The PDK used here is IHP SG13G2 with a modified .lib file: the timing, capacitance and power values were changed, while the .lef, .gds and wire RC files are unchanged. All results below are for the modified .lib, and differ from what the original PDK gives.

## src/rtl/demux_reg_32_if.sv

```systemverilog
// Write-side handshake, freeze/commit status and the 32 register read-out buses
// of the staged register bank; master drives writes, slave is the bank.
interface demux_reg_32_if;
   logic        wr_valid;
   logic        wr_ready;
   logic [4:0]  wr_sel;
   logic [31:0] wr_data;
   logic        freeze;
   logic        wr_done;
   logic [4:0]  done_sel;
   logic        pend_valid;
   logic [31:0] out0,  out1,  out2,  out3,  out4,  out5,  out6,  out7;
   logic [31:0] out8,  out9,  out10, out11, out12, out13, out14, out15;
   logic [31:0] out16, out17, out18, out19, out20, out21, out22, out23;
   logic [31:0] out24, out25, out26, out27, out28, out29, out30, out31;

   modport master (
      output wr_valid, wr_sel, wr_data, freeze,
      input  wr_ready, wr_done, done_sel, pend_valid,
      input  out0,  out1,  out2,  out3,  out4,  out5,  out6,  out7,
      input  out8,  out9,  out10, out11, out12, out13, out14, out15,
      input  out16, out17, out18, out19, out20, out21, out22, out23,
      input  out24, out25, out26, out27, out28, out29, out30, out31
   );

   modport slave (
      input  wr_valid, wr_sel, wr_data, freeze,
      output wr_ready, wr_done, done_sel, pend_valid,
      output out0,  out1,  out2,  out3,  out4,  out5,  out6,  out7,
      output out8,  out9,  out10, out11, out12, out13, out14, out15,
      output out16, out17, out18, out19, out20, out21, out22, out23,
      output out24, out25, out26, out27, out28, out29, out30, out31
   );
endinterface

```

## src/rtl/demux_reg_32.sv

```systemverilog
// 32x32 register bank behind one pending write stage: commit lands one edge after accept.
// wr_ready drops only while freeze holds a pending write; writes never bypass to outN.
module demux_reg_32 #(
   parameter bit ZERO_REG0 = 1'b1
) (
   input  logic          clock,
   input  logic          reset,
   demux_reg_32_if.slave bus
);
   logic [31:0] bank_q [32];
   logic [31:0] bank_d [32];

   logic        pend_valid_q, pend_valid_d;
   logic [4:0]  pend_sel_q,   pend_sel_d;
   logic [31:0] pend_data_q,  pend_data_d;
   logic        wr_done_q,    wr_done_d;
   logic [4:0]  done_sel_q,   done_sel_d;

   logic        accept;
   logic        commit;

   // A pending entry may be replaced in the same edge it commits, giving one write per cycle.
   assign bus.wr_ready = !pend_valid_q || !bus.freeze;
   assign accept       = bus.wr_valid && bus.wr_ready;
   assign commit       = pend_valid_q && !bus.freeze;

   always_comb begin
      pend_valid_d = pend_valid_q;
      pend_sel_d   = pend_sel_q;
      pend_data_d  = pend_data_q;
      wr_done_d    = commit;
      done_sel_d   = commit ? pend_sel_q : done_sel_q;
      if (accept) begin
         pend_valid_d = 1'b1;
         pend_sel_d   = bus.wr_sel;
         pend_data_d  = bus.wr_data;
      end else if (commit) begin
         pend_valid_d = 1'b0;
      end
   end

   always_comb begin
      for (int i = 0; i < 32; i++) begin
         bank_d[i] = bank_q[i];
      end
      // A hard-wired zero register swallows the data but still reports the commit.
      if (commit && !(ZERO_REG0 && (pend_sel_q == 5'd0))) begin
         bank_d[pend_sel_q] = pend_data_q;
      end
   end

   always_ff @(posedge clock) begin
      if (reset) begin
         for (int i = 0; i < 32; i++) begin
            bank_q[i] <= 32'h0;
         end
         pend_valid_q <= 1'b0;
         pend_sel_q   <= 5'd0;
         pend_data_q  <= 32'h0;
         wr_done_q    <= 1'b0;
         done_sel_q   <= 5'd0;
      end else begin
         for (int i = 0; i < 32; i++) begin
            bank_q[i] <= bank_d[i];
         end
         pend_valid_q <= pend_valid_d;
         pend_sel_q   <= pend_sel_d;
         pend_data_q  <= pend_data_d;
         wr_done_q    <= wr_done_d;
         done_sel_q   <= done_sel_d;
      end
   end

   assign bus.wr_done    = wr_done_q;
   assign bus.done_sel   = done_sel_q;
   assign bus.pend_valid = pend_valid_q;

   assign bus.out0  = ZERO_REG0 ? 32'h0 : bank_q[0];
   assign bus.out1  = bank_q[1];
   assign bus.out2  = bank_q[2];
   assign bus.out3  = bank_q[3];
   assign bus.out4  = bank_q[4];
   assign bus.out5  = bank_q[5];
   assign bus.out6  = bank_q[6];
   assign bus.out7  = bank_q[7];
   assign bus.out8  = bank_q[8];
   assign bus.out9  = bank_q[9];
   assign bus.out10 = bank_q[10];
   assign bus.out11 = bank_q[11];
   assign bus.out12 = bank_q[12];
   assign bus.out13 = bank_q[13];
   assign bus.out14 = bank_q[14];
   assign bus.out15 = bank_q[15];
   assign bus.out16 = bank_q[16];
   assign bus.out17 = bank_q[17];
   assign bus.out18 = bank_q[18];
   assign bus.out19 = bank_q[19];
   assign bus.out20 = bank_q[20];
   assign bus.out21 = bank_q[21];
   assign bus.out22 = bank_q[22];
   assign bus.out23 = bank_q[23];
   assign bus.out24 = bank_q[24];
   assign bus.out25 = bank_q[25];
   assign bus.out26 = bank_q[26];
   assign bus.out27 = bank_q[27];
   assign bus.out28 = bank_q[28];
   assign bus.out29 = bank_q[29];
   assign bus.out30 = bank_q[30];
   assign bus.out31 = bank_q[31];

   a_done_after_commit: assert property (@(posedge clock) disable iff (reset)
      commit |=> (bus.wr_done && (bus.done_sel == $past(pend_sel_q))));

   a_frozen_entry_holds: assert property (@(posedge clock) disable iff (reset)
      (pend_valid_q && bus.freeze) |=> (pend_valid_q && $stable(pend_sel_q) && $stable(pend_data_q)));
endmodule

```

## src/flat_wrapper.sv

```systemverilog
// flat-port wrapper written by rule: the top's interface ports become plain ports
module demux_reg_32_flat 
#(
   parameter bit ZERO_REG0 = 1'b1
)
  (clock, reset, bus_wr_valid, bus_wr_sel, bus_wr_data, bus_freeze, bus_wr_ready, bus_wr_done, bus_done_sel, bus_pend_valid, bus_out0, bus_out1, bus_out2, bus_out3, bus_out4, bus_out5, bus_out6, bus_out7, bus_out8, bus_out9, bus_out10, bus_out11, bus_out12, bus_out13, bus_out14, bus_out15, bus_out16, bus_out17, bus_out18, bus_out19, bus_out20, bus_out21, bus_out22, bus_out23, bus_out24, bus_out25, bus_out26, bus_out27, bus_out28, bus_out29, bus_out30, bus_out31);
  demux_reg_32_if bus_i ();
  input  logic clock;
  input  logic reset;
  input wire logic [$bits(bus_i.wr_valid)-1:0] bus_wr_valid;
  input wire logic [$bits(bus_i.wr_sel)-1:0] bus_wr_sel;
  input wire logic [$bits(bus_i.wr_data)-1:0] bus_wr_data;
  input wire logic [$bits(bus_i.freeze)-1:0] bus_freeze;
  output wire logic [$bits(bus_i.wr_ready)-1:0] bus_wr_ready;
  output wire logic [$bits(bus_i.wr_done)-1:0] bus_wr_done;
  output wire logic [$bits(bus_i.done_sel)-1:0] bus_done_sel;
  output wire logic [$bits(bus_i.pend_valid)-1:0] bus_pend_valid;
  output wire logic [$bits(bus_i.out0)-1:0] bus_out0;
  output wire logic [$bits(bus_i.out1)-1:0] bus_out1;
  output wire logic [$bits(bus_i.out2)-1:0] bus_out2;
  output wire logic [$bits(bus_i.out3)-1:0] bus_out3;
  output wire logic [$bits(bus_i.out4)-1:0] bus_out4;
  output wire logic [$bits(bus_i.out5)-1:0] bus_out5;
  output wire logic [$bits(bus_i.out6)-1:0] bus_out6;
  output wire logic [$bits(bus_i.out7)-1:0] bus_out7;
  output wire logic [$bits(bus_i.out8)-1:0] bus_out8;
  output wire logic [$bits(bus_i.out9)-1:0] bus_out9;
  output wire logic [$bits(bus_i.out10)-1:0] bus_out10;
  output wire logic [$bits(bus_i.out11)-1:0] bus_out11;
  output wire logic [$bits(bus_i.out12)-1:0] bus_out12;
  output wire logic [$bits(bus_i.out13)-1:0] bus_out13;
  output wire logic [$bits(bus_i.out14)-1:0] bus_out14;
  output wire logic [$bits(bus_i.out15)-1:0] bus_out15;
  output wire logic [$bits(bus_i.out16)-1:0] bus_out16;
  output wire logic [$bits(bus_i.out17)-1:0] bus_out17;
  output wire logic [$bits(bus_i.out18)-1:0] bus_out18;
  output wire logic [$bits(bus_i.out19)-1:0] bus_out19;
  output wire logic [$bits(bus_i.out20)-1:0] bus_out20;
  output wire logic [$bits(bus_i.out21)-1:0] bus_out21;
  output wire logic [$bits(bus_i.out22)-1:0] bus_out22;
  output wire logic [$bits(bus_i.out23)-1:0] bus_out23;
  output wire logic [$bits(bus_i.out24)-1:0] bus_out24;
  output wire logic [$bits(bus_i.out25)-1:0] bus_out25;
  output wire logic [$bits(bus_i.out26)-1:0] bus_out26;
  output wire logic [$bits(bus_i.out27)-1:0] bus_out27;
  output wire logic [$bits(bus_i.out28)-1:0] bus_out28;
  output wire logic [$bits(bus_i.out29)-1:0] bus_out29;
  output wire logic [$bits(bus_i.out30)-1:0] bus_out30;
  output wire logic [$bits(bus_i.out31)-1:0] bus_out31;
  assign bus_i.wr_valid = bus_wr_valid;
  assign bus_i.wr_sel = bus_wr_sel;
  assign bus_i.wr_data = bus_wr_data;
  assign bus_i.freeze = bus_freeze;
  assign bus_wr_ready = bus_i.wr_ready;
  assign bus_wr_done = bus_i.wr_done;
  assign bus_done_sel = bus_i.done_sel;
  assign bus_pend_valid = bus_i.pend_valid;
  assign bus_out0 = bus_i.out0;
  assign bus_out1 = bus_i.out1;
  assign bus_out2 = bus_i.out2;
  assign bus_out3 = bus_i.out3;
  assign bus_out4 = bus_i.out4;
  assign bus_out5 = bus_i.out5;
  assign bus_out6 = bus_i.out6;
  assign bus_out7 = bus_i.out7;
  assign bus_out8 = bus_i.out8;
  assign bus_out9 = bus_i.out9;
  assign bus_out10 = bus_i.out10;
  assign bus_out11 = bus_i.out11;
  assign bus_out12 = bus_i.out12;
  assign bus_out13 = bus_i.out13;
  assign bus_out14 = bus_i.out14;
  assign bus_out15 = bus_i.out15;
  assign bus_out16 = bus_i.out16;
  assign bus_out17 = bus_i.out17;
  assign bus_out18 = bus_i.out18;
  assign bus_out19 = bus_i.out19;
  assign bus_out20 = bus_i.out20;
  assign bus_out21 = bus_i.out21;
  assign bus_out22 = bus_i.out22;
  assign bus_out23 = bus_i.out23;
  assign bus_out24 = bus_i.out24;
  assign bus_out25 = bus_i.out25;
  assign bus_out26 = bus_i.out26;
  assign bus_out27 = bus_i.out27;
  assign bus_out28 = bus_i.out28;
  assign bus_out29 = bus_i.out29;
  assign bus_out30 = bus_i.out30;
  assign bus_out31 = bus_i.out31;
  demux_reg_32 #(.ZERO_REG0(ZERO_REG0)) u_core (.clock(clock), .reset(reset), .bus(bus_i));
endmodule
```

## config.mk

```make
export PLATFORM = ihp-sg13g2
export DESIGN_NAME = demux_reg_32_flat
export DESIGN_NICKNAME = d
export VERILOG_FILES = /design/src/rtl/demux_reg_32_if.sv /design/src/rtl/demux_reg_32.sv /design/src/flat_wrapper.sv
export SDC_FILE = /design/constraint.sdc
export NUM_CORES = 2
export LEC_CHECK = 0
export BUFFER_PORTS_ARGS = -buffer_cell sg13g2_buf_4
export CAP_MARGIN = 20
export CORE_AREA = 25 25 424 427
export DETAILED_ROUTE_END_ITERATION = 8
export DIE_AREA = 0 0 449 452
export GPL_TIMING_DRIVEN = 0
export LIB_FILES = /design/modified/sg13g2_stdcell_typ_1p20V_25C.lib
export PLACE_DENSITY_LB_ADDON = 0.15
export SYNTH_ARGS = -nofsm -noshare
export SYNTH_HDL_FRONTEND = slang
export SYNTH_SLANG_ARGS = --single-unit
```

## constraint.sdc

```tcl
create_clock -name clock -period 0.8 [get_ports clock]
set_input_delay 0.12 -clock clock [delete_from_list [all_inputs] [get_ports clock]]
set_output_delay 0.12 -clock clock [all_outputs]
set_load 0.05 [all_outputs]
```

## ihp-sg13g2_excerpts/config.mk

```make
# From ihp-sg13g2/config.mk (excerpt)
# A value set with ?= is a default, which the design's own settings replace.
export DONT_USE_CELLS += \
sg13g2_lgcp_1 \
sg13g2_sighold \
sg13g2_slgcp_1 \
sg13g2_dfrbp_2
export IO_PLACER_V ?= Metal2
export IO_PLACER_H ?= Metal3
export MIN_ROUTING_LAYER    ?= Metal2
export MAX_ROUTING_LAYER    ?= Metal5
```

## ihp-sg13g2_excerpts/tech.lef

```lef
# From ihp-sg13g2/lef/sg13g2_tech.lef (excerpt)
LAYER Metal2
  TYPE ROUTING ;
  DIRECTION VERTICAL ;
  PITCH 0.48 ;
  WIDTH 0.20 ;
END Metal2
LAYER Metal3
  TYPE ROUTING ;
  DIRECTION HORIZONTAL ;
  PITCH 0.42 ;
  WIDTH 0.20 ;
END Metal3
LAYER Metal4
  TYPE ROUTING ;
  DIRECTION VERTICAL ;
  PITCH 0.48 ;
  WIDTH 0.20 ;
END Metal4
LAYER Metal5
  TYPE ROUTING ;
  DIRECTION HORIZONTAL ;
  PITCH 0.42 ;
  WIDTH 0.20 ;
END Metal5
# From ihp-sg13g2/lef/sg13g2_stdcell.lef (excerpt)
SITE CoreSite
  CLASS CORE ;
  SIZE 0.48 BY 3.78 ;
END CoreSite
```

## ihp-sg13g2_excerpts/setRC.tcl

```tcl
# From ihp-sg13g2/setRC.tcl (excerpt)
# Resistance in kohm and capacitance in pF, per um of wire. Final timing uses extracted values instead.
set_layer_rc -layer Metal2 -resistance 2.53519E-03 -capacitance 1.69121E-04
set_layer_rc -layer Metal3 -resistance 1.54329E-03 -capacitance 1.82832E-04
set_layer_rc -layer Metal4 -resistance 6.31424E-04 -capacitance 1.66454E-04
set_layer_rc -layer Metal5 -resistance 6.84051E-04 -capacitance 8.57431E-05
set_wire_rc -signal -resistance 2.07259E-03 -capacitance 1.73072E-04
set_wire_rc -clock -resistance 2.48603E-03 -capacitance 1.44812E-04
```

## ihp-sg13g2_excerpts/modified/cells.lib

```liberty
/* modified .lib: these are not the original PDK's values */
/* Excerpt of the modified library that the flow read. It holds, for a selection of cell families,
   the type with the most instances after synthesis. Some cells of the worst setup path after
   synthesis are included. Delay tables are given for some arcs of that path, cut to the rows and
   columns near its slews and loads. Where several tables fit an arc's edges, the slowest sets its
   delay; tables that set no delay on this path are left out. Further tables are examples, with
   their first few index points only. Other cells, attributes and tables are omitted. */
/* /design/modified/sg13g2_stdcell_typ_1p20V_25C.lib (modified) */
library (sg13g2_stdcell_typ_1p20V_25C) {
  delay_model : table_lookup;
  capacitive_load_unit (1,pf);
  leakage_power_unit : "1pW";
  time_unit : "1ns";
  voltage_unit : "1V";
  input_threshold_pct_fall : 50;
  input_threshold_pct_rise : 50;
  nom_voltage : 1.2;
  output_threshold_pct_fall : 50;
  output_threshold_pct_rise : 50;
  slew_lower_threshold_pct_fall : 20;
  slew_lower_threshold_pct_rise : 20;
  slew_upper_threshold_pct_fall : 80;
  slew_upper_threshold_pct_rise : 80;
  power_lut_template (POWER_7x7ds1) {
    variable_1 : input_transition_time;
    variable_2 : total_output_net_capacitance;
  }
  lu_table_template (TIMING_DELAY_7x7ds1) {
    variable_1 : input_net_transition;
    variable_2 : total_output_net_capacitance;
  }
  power_lut_template (passive_POWER_7x1ds1) {
    variable_1 : input_transition_time;
  }
  cell (sg13g2_a21oi_1) {
    area : 9.072;
    cell_leakage_power : 43.5013;
    pin (Y) {
      direction : "output";
      function : "!((A1*A2)+B1)";
      max_capacitance : 0.3;
      timing () {
        related_pin : "A1";
        timing_sense : negative_unate;
        timing_type : combinational;
        cell_rise (TIMING_DELAY_7x7ds1) {
          index_1 ("0.0186, 0.0966");
          index_2 ("0.001, 0.0234");
          values ( \
            "0.0248624, 0.0947126", \
            "0.0385033, 0.111916" \
          );
        }
      }
    }
    pin (A1) {
      direction : "input";
      capacitance : 0.00198919;
      rise_capacitance : 0.00197071;
      fall_capacitance : 0.00200767;
    }
    pin (A2) {
      direction : "input";
      capacitance : 0.00201266;
      rise_capacitance : 0.00204324;
      fall_capacitance : 0.00198209;
    }
    pin (B1) {
      direction : "input";
      capacitance : 0.00189967;
      rise_capacitance : 0.00194621;
      fall_capacitance : 0.00185314;
    }
  }
  cell (sg13g2_and2_1) {
    area : 9.072;
    cell_leakage_power : 99.0792;
    pin (X) {
      direction : "output";
      function : "(A*B)";
      max_capacitance : 0.3;
    }
    pin (A) {
      direction : "input";
      capacitance : 0.00259341;
      rise_capacitance : 0.00259526;
      fall_capacitance : 0.00259155;
    }
    pin (B) {
      direction : "input";
      capacitance : 0.00258684;
      rise_capacitance : 0.00264129;
      fall_capacitance : 0.00253239;
    }
  }
  cell (sg13g2_and4_1) {
    area : 14.5152;
    pin (X) {
      direction : "output";
      function : "(A*B*C*D)";
      max_capacitance : 0.3;
      timing () {
        related_pin : "B";
        timing_sense : positive_unate;
        timing_type : combinational;
        cell_rise (TIMING_DELAY_7x7ds1) {
          index_1 ("0.0186, 0.0966");
          index_2 ("0.001, 0.0234");
          values ( \
            "0.0688948, 0.11383", \
            "0.0848048, 0.129894" \
          );
        }
      }
    }
    pin (A) {
      direction : "input";
      capacitance : 0.00241717;
      rise_capacitance : 0.00240353;
      fall_capacitance : 0.0024308;
    }
    pin (B) {
      direction : "input";
      capacitance : 0.00254571;
      rise_capacitance : 0.00258087;
      fall_capacitance : 0.00251054;
    }
    pin (C) {
      direction : "input";
      capacitance : 0.00254101;
      rise_capacitance : 0.00258567;
      fall_capacitance : 0.00249636;
    }
    pin (D) {
      direction : "input";
      capacitance : 0.00254913;
      rise_capacitance : 0.00260342;
      fall_capacitance : 0.00249484;
    }
  }
  cell (sg13g2_buf_1) {
    area : 7.2576;
    cell_leakage_power : 67.2934;
    pin (X) {
      direction : "output";
      function : "A";
      max_capacitance : 0.3;
    }
    pin (A) {
      direction : "input";
      capacitance : 0.00194652;
      rise_capacitance : 0.00197175;
      fall_capacitance : 0.00192128;
    }
  }
  cell (sg13g2_buf_16) {
    area : 45.36;
    pin (X) {
      direction : "output";
      function : "A";
      max_capacitance : 4.8;
      timing () {
        related_pin : "A";
        timing_sense : positive_unate;
        timing_type : combinational;
        cell_rise (TIMING_DELAY_7x7ds1) {
          index_1 ("0.0186, 0.0966");
          index_2 ("0.001, 0.3744, 0.624");
          values ( \
            "0.0352608, 0.0818635, 0.109622", \
            "0.0589743, 0.106329, 0.134029" \
          );
        }
      }
    }
    pin (A) {
      direction : "input";
      capacitance : 0.0146629;
      rise_capacitance : 0.0149088;
      fall_capacitance : 0.014417;
    }
  }
  cell (sg13g2_buf_8) {
    area : 23.5872;
    pin (X) {
      direction : "output";
      function : "A";
      max_capacitance : 2.4;
      timing () {
        related_pin : "A";
        timing_sense : positive_unate;
        timing_type : combinational;
        cell_rise (TIMING_DELAY_7x7ds1) {
          index_1 ("0.0186, 0.0966");
          index_2 ("0.001, 0.1872");
          values ( \
            "0.0351984, 0.0810879", \
            "0.0590175, 0.105648" \
          );
        }
      }
    }
    pin (A) {
      direction : "input";
      capacitance : 0.00736657;
      rise_capacitance : 0.00748961;
      fall_capacitance : 0.00724354;
    }
  }
  cell (sg13g2_dfrbpq_1) {
    area : 48.9888;
    cell_leakage_power : 214.417;
    pin (Q) {
      direction : "output";
      function : "IQ";
      max_capacitance : 0.3;
      timing () {
        related_pin : "CLK";
        timing_sense : non_unate;
        timing_type : rising_edge;
        cell_rise (TIMING_DELAY_7x7ds1) {
          index_1 ("0.0186, 0.0966");
          index_2 ("0.039, 0.0648, 0.108");
          values ( \
            "0.188059, 0.239087, 0.323962", \
            "0.215225, 0.265999, 0.35093" \
          );
        }
      }
    }
    pin (CLK) {
      direction : "input";
      capacitance : 0.00240962;
      rise_capacitance : 0.00258333;
      fall_capacitance : 0.00220696;
      internal_power () {
        rise_power (passive_POWER_7x1ds1) {
          index_1 ("0.0186, 0.0966, 0.174");
          values ( \
            "0.0111573, 0.0107671, 0.0107938" \
          );
        }
      }
    }
    pin (D) {
      direction : "input";
      capacitance : 0.00123507;
      rise_capacitance : 0.00122629;
      fall_capacitance : 0.00124386;
    }
    pin (RESET_B) {
      direction : "input";
      capacitance : 0.00442539;
      rise_capacitance : 0.00443403;
      fall_capacitance : 0.00441819;
    }
    ff (IQ,IQN) {
      clear : "RESET_B'";
      clocked_on : "CLK";
      next_state : "D";
    }
  }
  cell (sg13g2_inv_1) {
    area : 5.4432;
    cell_leakage_power : 41.5821;
    pin (Y) {
      direction : "output";
      function : "!(A)";
      max_capacitance : 0.3;
      timing () {
        related_pin : "A";
        timing_sense : negative_unate;
        timing_type : combinational;
        cell_rise (TIMING_DELAY_7x7ds1) {
          index_1 ("0.0186, 0.0966, 0.174");
          index_2 ("0.001, 0.0234, 0.039");
          values ( \
            "0.0178913, 0.0738603, 0.111479", \
            "0.0346551, 0.11082, 0.149938", \
            "0.0430296, 0.140096, 0.183776" \
          );
        }
      }
    }
    pin (A) {
      direction : "input";
      capacitance : 0.00266673;
      rise_capacitance : 0.00271486;
      fall_capacitance : 0.00261861;
    }
  }
  cell (sg13g2_mux2_1) {
    area : 18.144;
    cell_leakage_power : 108.389;
    pin (X) {
      direction : "output";
      function : "(!S*A0)+(S*A1)";
      max_capacitance : 0.3;
      timing () {
        related_pin : "S";
        timing_sense : negative_unate;
        timing_type : combinational;
        when : "(A0 * !A1)";
        cell_fall (TIMING_DELAY_7x7ds1) {
          index_1 ("0.0186, 0.0966");
          index_2 ("0.001, 0.0234");
          values ( \
            "0.0706896, 0.104389", \
            "0.0877159, 0.121378" \
          );
        }
      }
      internal_power () {
        related_pin : "S";
        rise_power (POWER_7x7ds1) {
          index_1 ("0.0186, 0.0966, 0.174");
          index_2 ("0.001, 0.0234, 0.039");
          values ( \
            "0.00934907, 0.00974109, 0.00976942", \
            "0.00925499, 0.00962713, 0.00968728", \
            "0.00922286, 0.00952207, 0.00958552" \
          );
        }
      }
    }
    pin (A0) {
      direction : "input";
      capacitance : 0.00239127;
      rise_capacitance : 0.00242779;
      fall_capacitance : 0.00235475;
    }
    pin (A1) {
      direction : "input";
      capacitance : 0.00248076;
      rise_capacitance : 0.00251713;
      fall_capacitance : 0.0024444;
    }
    pin (S) {
      direction : "input";
      capacitance : 0.00434327;
      rise_capacitance : 0.00438307;
      fall_capacitance : 0.00430347;
    }
  }
  cell (sg13g2_nand3_1) {
    area : 9.072;
    cell_leakage_power : 61.9012;
    pin (Y) {
      direction : "output";
      function : "!(A*B*C)";
      max_capacitance : 0.3;
      timing () {
        related_pin : "A";
        timing_sense : negative_unate;
        timing_type : combinational;
        cell_rise (TIMING_DELAY_7x7ds1) {
          index_1 ("0.0186, 0.0966, 0.174");
          index_2 ("0.001, 0.0234");
          values ( \
            "0.0140902, 0.049163", \
            "0.0271118, 0.0728024", \
            "0.0335734, 0.0915877" \
          );
        }
      }
    }
    pin (A) {
      direction : "input";
      capacitance : 0.00287977;
      rise_capacitance : 0.00291574;
      fall_capacitance : 0.0028438;
    }
    pin (B) {
      direction : "input";
      capacitance : 0.00300949;
      rise_capacitance : 0.00311491;
      fall_capacitance : 0.00290407;
    }
    pin (C) {
      direction : "input";
      capacitance : 0.00297917;
      rise_capacitance : 0.00310025;
      fall_capacitance : 0.00285809;
    }
  }
  cell (sg13g2_nor2b_1) {
    area : 9.072;
    cell_leakage_power : 50.8006;
    pin (Y) {
      direction : "output";
      function : "!(A+!B_N)";
      max_capacitance : 0.3;
      internal_power () {
        related_pin : "B_N";
        rise_power (POWER_7x7ds1) {
          index_1 ("0.0186, 0.0966, 0.174");
          index_2 ("0.001, 0.0234, 0.039");
          values ( \
            "0.0038856, 0.00403455, 0.00402391", \
            "0.00379687, 0.00398753, 0.00407096", \
            "0.00376717, 0.00394229, 0.00394837" \
          );
        }
      }
    }
    pin (A) {
      direction : "input";
      capacitance : 0.00219261;
      rise_capacitance : 0.00224803;
      fall_capacitance : 0.00213718;
    }
    pin (B_N) {
      direction : "input";
      capacitance : 0.00169945;
      rise_capacitance : 0.0017221;
      fall_capacitance : 0.0016768;
    }
  }
  cell (sg13g2_nor2b_2) {
    area : 12.7008;
    pin (Y) {
      direction : "output";
      function : "!(A+!B_N)";
      max_capacitance : 0.6;
      timing () {
        related_pin : "B_N";
        timing_sense : positive_unate;
        timing_type : combinational;
        cell_rise (TIMING_DELAY_7x7ds1) {
          index_1 ("0.0186, 0.0966, 0.174");
          index_2 ("0.001, 0.0468");
          values ( \
            "0.0762006, 0.207563", \
            "0.113086, 0.244563", \
            "0.137575, 0.269821" \
          );
        }
      }
    }
    pin (A) {
      direction : "input";
      capacitance : 0.00425374;
      rise_capacitance : 0.00437098;
      fall_capacitance : 0.0041365;
    }
    pin (B_N) {
      direction : "input";
      capacitance : 0.00201035;
      rise_capacitance : 0.00204376;
      fall_capacitance : 0.00197694;
    }
  }
  cell (sg13g2_o21ai_1) {
    area : 9.072;
    cell_leakage_power : 54.4552;
    pin (Y) {
      direction : "output";
      function : "!((A1+A2)*B1)";
      max_capacitance : 0.3;
      timing () {
        related_pin : "A1";
        timing_sense : negative_unate;
        timing_type : combinational;
        cell_rise (TIMING_DELAY_7x7ds1) {
          index_1 ("0.0186, 0.0966");
          index_2 ("0.001, 0.0234");
          values ( \
            "0.035426, 0.118522", \
            "0.0505346, 0.135697" \
          );
        }
      }
    }
    pin (A1) {
      direction : "input";
      capacitance : 0.00293325;
      rise_capacitance : 0.00301384;
      fall_capacitance : 0.00285266;
    }
    pin (A2) {
      direction : "input";
      capacitance : 0.00290632;
      rise_capacitance : 0.00306896;
      fall_capacitance : 0.00274368;
    }
    pin (B1) {
      direction : "input";
      capacitance : 0.00279238;
      rise_capacitance : 0.00287067;
      fall_capacitance : 0.00271409;
    }
  }
  cell (sg13g2_tiehi) {
    area : 7.2576;
    cell_leakage_power : 34.259;
    pin (L_HI) {
      direction : "output";
      function : "1";
    }
  }
}
```

(results with the modified .lib)
* After elaboration in Yosys (flattened, before gate mapping)
Memory sizes are Yosys's and may differ from the RTL's. Cells that the tools add are included.
Word-level totals: register bits 44, bits in writable memories 1024, bits of input ports 41, output and inout port bits 1032, word-level logic and storage cells 92, memories kept 1
Operators by class: magnitude comparators 2, muxes and demuxes 41, bitwise operators 33, reductions and logical operators 10
Memories:
- u_core.bank_q | words 32, bits a word 32, rd ports 32, clocked after memory_dff 0, wr ports 32, line demux_reg_32.sv:10 | logic [31:0] bank_q [32];
Operators by type and width (count):
- 32-bit 2-to-1 mux | 33
- 1024-bit bitwise mux | 1
- 1024-bit 2-to-1 mux | 1
- 32-bit demux with 5-bit select | 1
- 1-bit bitwise OR | 32
- 6-bit greater-or-equal comparator (second input constant) | 1
- 6-bit by 1-bit < comparator with 1-bit output (second input constant) | 1
- 5-bit NOT with 6-bit output | 1
- 5-bit logical NOT | 1
- 1-bit 2-to-1 mux | 5
- 1-bit logical AND | 4
- 1-bit logical NOT | 3
- 2-bit nonzero test | 1
- 1-bit logical OR | 1

* Depth between registers and ports, before layout
word-level depth 8, depth in mapped cells 7

* Least setup slack after synthesis
No wires, ideal clock.
path type register to register, start point reg u_core.pend_valid_q (netlist: u_core.bus.pend_valid), end point mem u_core.bank_q[8][26] (netlist: u_core.bank_q[0][282]), library setup time 0.083 ns, data arrival time 0.721 ns, data required time 0.717 ns, setup slack -0.004 ns, cell stages (with the launch flop) 8, path buffers 4, cells stage by stage dfrbpq_1 > nor2b_2 > buf_8 > buf_16 > and4_1 > buf_8 > buf_8 > mux2_1
RTL lines:
- start: declaration | line demux_reg_32.sv:13 | logic pend_valid_q, pend_valid_d;
- start signal: assignment | line demux_reg_32.sv:66 | pend_valid_q <= pend_valid_d;
- end: declaration | line demux_reg_32.sv:10

* The excerpt's cells in the synthesized netlist
Cells by type:
- dfrbpq_1 | count 1036, area of all instances 50752.4 um2
- nor2b_1 | count 1024, area of all instances 9289.7 um2
- mux2_1 | count 992, area of all instances 17998.8 um2
- buf_1 | count 168, area of all instances 1219.3 um2
- buf_16 | count 72, area of all instances 3265.9 um2
- a21oi_1 | count 43, area of all instances 390.1 um2
- nand3_1 | count 37, area of all instances 335.7 um2
- o21ai_1 | count 37, area of all instances 335.7 um2
- buf_8 | count 34, area of all instances 802.0 um2
- nor2b_2 | count 5, area of all instances 63.5 um2
- and2_1 | count 3, area of all instances 27.2 um2
- and4_1 | count 2, area of all instances 29.0 um2
- inv_1 | count 2, area of all instances 10.9 um2
- tiehi | count 1, area of all instances 7.3 um2
- types not in the excerpt (9) | count 217, area of all instances 2269.8 um2
- total | count 3673, area of all instances 86797.3 um2

* Worst setup path after synthesis, arc by arc
No wires, ideal clock.
Start of the path: path type register to register, clock arrival at the launching flip-flop 0.0000 ns
Arc by arc:
- dfrbpq_1 | timing arc CLK -> Q, transitions rise -> rise, input slew 0.0000 ns, fanout 4, load 0.0578 pF, cell delay 0.2188 ns, arrival at the output 0.2188 ns
- nor2b_2 | timing arc B_N -> Y, transitions rise -> rise, input slew 0.1710 ns, fanout 1, load 0.0075 pF, cell delay 0.1554 ns, arrival at the output 0.3742 ns
- buf_8 | timing arc A -> X, transitions rise -> rise, input slew 0.0506 ns, fanout 9, load 0.0634 pF, cell delay 0.0605 ns, arrival at the output 0.4346 ns
- buf_16 | timing arc A -> X, transitions rise -> rise, input slew 0.0288 ns, fanout 10, load 0.0300 pF, cell delay 0.0420 ns, arrival at the output 0.4766 ns
- and4_1 | timing arc B -> X, transitions rise -> rise, input slew 0.0138 ns, fanout 1, load 0.0075 pF, cell delay 0.0809 ns, arrival at the output 0.5575 ns
- buf_8 | timing arc A -> X, transitions rise -> rise, input slew 0.0303 ns, fanout 5, load 0.0312 pF, cell delay 0.0462 ns, arrival at the output 0.6038 ns
- buf_8 | timing arc A -> X, transitions rise -> rise, input slew 0.0186 ns, fanout 10, load 0.0438 pF, cell delay 0.0457 ns, arrival at the output 0.6495 ns
- mux2_1 | timing arc S -> X, transitions rise -> fall, input slew 0.0221 ns, fanout 1, load 0.0012 pF, cell delay 0.0718 ns, arrival at the output 0.7213 ns
At the end point: data arrival time 0.7213 ns, data required time 0.7175 ns, setup slack -0.0038 ns

(results with the modified .lib)
==> summary.md <==
| Metric | Value |
|---|---|
| # Taps | 0 |
| Tcrit/Tclk final | 103.9% |
| IO buf count | 1,038 |
| Pre-CTS setup slack | -0.3822 ns |
| Die area | 0.2029 mm2 |
| WL Metal4 | 10,870 um |
| Die width | 449 um |
| Clk slew on worst S/H paths | 0.02 ns |
| Post-Syn Area per Cell | 23.63 um2 |
| Rows | 105 |
| Drt pass-1 iters | 5 |
| Die height | 452 um |
| Max-fanout violation count | 1 |
| Core area | 0.1581 mm2 |
| Hold Crit Class | input pin to flip-flop |
| Worst EP required | 0.95 ns |
| R2R setup slack | -0.03 ns |
| Routed length per instance | 41.79 um |
| Switching Share | 13.39% |
| Gate Count Post-Synth | 3,673 |
| Wl on Metal2 | 136,300 um |
| I/O pin total | 1,073 |
| Design area | 0.1266 mm2 |
| Non-filler cells, final | 6,457 |
| Most Frequent Cell on Critical Path | buf_8 |
| Worst-case clock buffer depth | 4 |
| Worst path max stage delay | 0.13 ns |
| Vias in the first global route | 36,494 |
| CP top delay family | buffers and inverters |
| Pwr Density | 1045 mW/mm2 |
| Status | finished with violations |
| Comb pwr share | 2.9% |
| Max-slew headroom | 91.74% |
| Final Hold Vio Count | 0 |
| Number of diodes | 0 |
| Minimum clock period | 0.8309 ns |
| Net switching power | 17.71 mW |
| Initial detailed-routing violation count | 2,629 |
| Critical Path AT | 0.98 ns |
| Placed inst area | 0.1119 mm2 |
| Violated checks | fanout limit, setup timing |
| CP endpoint kind | flip-flop |
| Post-synth cell types | 23 |
| Final TNS setup | -2.783 ns |
| Synth warn | 1 |
| Pleak | 1828 nW |
| Detailed placer's ending HPWL | 215,400 um |
| Final ANT Viol Nets | 0 |
| #FFs+latches synth | 1,036 |
| GRT overflow | 0 |
| Register share of total power | 53.9% |
| Avg Vias per Cell | 5.527 |
| Buf/Inv on CP | 6 |
| CTS Buf Count | 179 |
| Placed insts | 6,097 |
| Clock Skews | 0.01164 ns |
| Initial antenna violation count | 2 |
| Largest net degree at the start of global routing | 17 |
| Pint | 114.5 mW |
| Starting Density | 54.89% |
| Via Count | 35,691 |
| Setup slack after layout | -0.03090 ns |
| Number of remaining DRC errors | 0 |
| Total of max-cap violations | 0 |
| Final setup viols | 277 |
| P&R area growth vs syn | 45.81% |
| Root buffer cell | buf_16 |
| GRT Util Overall | 16.54% |
| Clock sinks | 1,036 |
| Critical path's slowest cell | dfrbpq_2 |
| Tot Pwr | 132.2 mW |
| Maximum VDD drop | 16,720 uV |
| Post-layout net count | 6,497 |
| Routed Wire Length | 269,800 um |
| Ratio of cells with drive above 1 in the final layout | 26.51% |
| H-Tree Depth | 5 |
| Worst slew pin tran | 0.2070 ns |
| Worst-Skew Late Latency | 0.24 ns |
| Post-synthesis cell area | 0.08680 mm2 |
| CP Cell Sequence | nor2b_2 -> buf_8 -> buf_16 -> buf_1 -> nand4_1 -> buf_8 -> buf_4 -> buf_8 -> mux2_1 |
| Final core occ | 80.04% |
| Element type at the critical path start | flip-flop |
| First-pass GRT wire length | 359,600 um |
| RSZ-0062 raised after global routing | true |
| DR WL Metal3 | 122,200 um |
| CTS tree | built |
| Register area share after synthesis | 58.47% |
| RD Place Congestion | 0.6163 |
| Hold WS | 0.1090 ns |
| Max Clk Rate | 1.204 GHz |
| Clk pwr share | 43.1% |
| Max FO, Critical Path | 8 |
| Fin. max-slew vios | 0 |
| Crit path kind | flip-flop to flip-flop |
[placed cells by master (no fill, tap or decap)]
master | synthesis | final
nand2b_1 | 1 | 1
inv_4 | 0 | 2
o21ai_1 | 37 | 37
mux2_1 | 992 | 992
a21oi_1 | 43 | 43
buf_2 | 122 | 182
nor2_1 | 2 | 2
tiehi | 1 | 1036
nand3_1 | 37 | 37
buf_1 | 168 | 423
buf_8 | 34 | 98
nand2_1 | 10 | 10
inv_2 | 1 | 1
nand4_1 | 29 | 29
and2_1 | 3 | 3
nor2b_1 | 1024 | 1024
nor2_2 | 1 | 1
tielo | 1 | 32
and4_1 | 2 | 2
dfrbpq_2 | 0 | 2
buf_4 | 50 | 1070
dlygate4sd3_1 | 0 | 39
buf_16 | 72 | 351
dfrbpq_1 | 1036 | 1034
nor2b_2 | 5 | 5
inv_1 | 2 | 1
[state kept, by name (all words and copies together) (netlist names)]
name / count
u_core.bank_q: 992
u_core.bus.done_sel: 5
u_core.bus.pend_valid: 1
u_core.bus.wr_done: 1
u_core.pend_data_q: 32
u_core.pend_sel_q: 5
[worst reg2reg max path: stages, from the launching register on]
cell and delay [ns]:
dfrbpq_2 0.13, nor2b_2 0.10, buf_8 0.05, buf_16 0.04
buf_1 0.05, nand4_1 0.12, buf_8 0.08, buf_4 0.06
buf_8 0.06, mux2_1 0.07
[power by group through the flow]
stage,clock [mW],combinational [mW],sequential (mW)
CTS,56.6,3.59,71.3
global route,58.6,4.15,71.3
global placement,0,2.84,71.7
finish,57.1,3.85,71.3
floorplan,0,1.78,71.7
detailed placement,0,3.23,71.7
[cells by family (layout without fill, tap and decap cells)]
| group | count (synthesis) | in the layout | synth area share, % |
|---|---|---|---|
| simple gates | 1114 | 1114 | 11.71 |
| flops | 1036 | 1036 | 58.47 |
| mux | 992 | 992 | 20.74 |
| buf+inv | 449 | 2167 | 8.224 |
| compound gates | 80 | 80 | 0.8362 |
| other cells | 2 | 1068 | 0.01672 |
[worst paths after layout]
path / startpoint / to / depth (start not counted)
max: u_core.bus.pend_valid / u_core.bank_q[1][137] / 9
min: bus_freeze / u_core.bus.wr_done / 4
min reg2reg: u_core.pend_data_q[30] / u_core.pend_data_q[30] / 2
max reg2reg: u_core.bus.pend_valid / u_core.bank_q[1][137] / 9
[repair_timing]
action	CTS	global route
hold buffers	39	0
setup buffers	71	71
endpoints found under the setup margin	965	848
gates resized for setup	404	149
pin swaps	17	6
hold endpoints to repair	37	0
[synthesized netlist by cell type]
library cell  number  area share, %
buf_1            168            1.4
inv_1              2          0.013
and2_1             3          0.031
nor2_1             2          0.017
nand2b_1           1          0.010
o21ai_1           37           0.39
inv_2              1         0.0084
nor2_2             1          0.013
tielo              1         0.0084
mux2_1           992             21
buf_4             50           0.84
tiehi              1         0.0084
buf_16            72            3.8
dfrbpq_1        1036             58
nand3_1           37           0.39
and4_1             2          0.033
nor2b_2            5          0.073
buf_2            122            1.3
nor2b_1         1024             11
nand2_1           10          0.084
nand4_1           29           0.36
buf_8             34           0.92
a21oi_1           43           0.45
[final cells by class]
| class | instances | area (um2) |
|---|---|---|
| multi-input combinational | 2186 | 28890 |
| sequential | 1036 | 50760 |
| tie | 1068 | 7751 |
| fill | 5480 | 31570 |
| timing repair buffer | 1538 | 23400 |
| inverter | 3 | 23.59 |
| clock inverter | 1 | 10.89 |
| clock buffer | 181 | 8210 |
| buffer | 444 | 7512 |
[routing by layer]
| layer | global-route usage, % | vias to the layer above | part of all wire, % |
|---|---|---|---|
| Metal4 | 1.158 | 14 | 4.0 |
| Metal3 | 27.08 | 953 | 45 |
| Metal2 | 39.09 | 17244 | 51 |
| Metal1 | - | 17480 | - |
| Metal5 | 0.07153 | - | 0.14 |
Power figures use the tool's default switching activity.
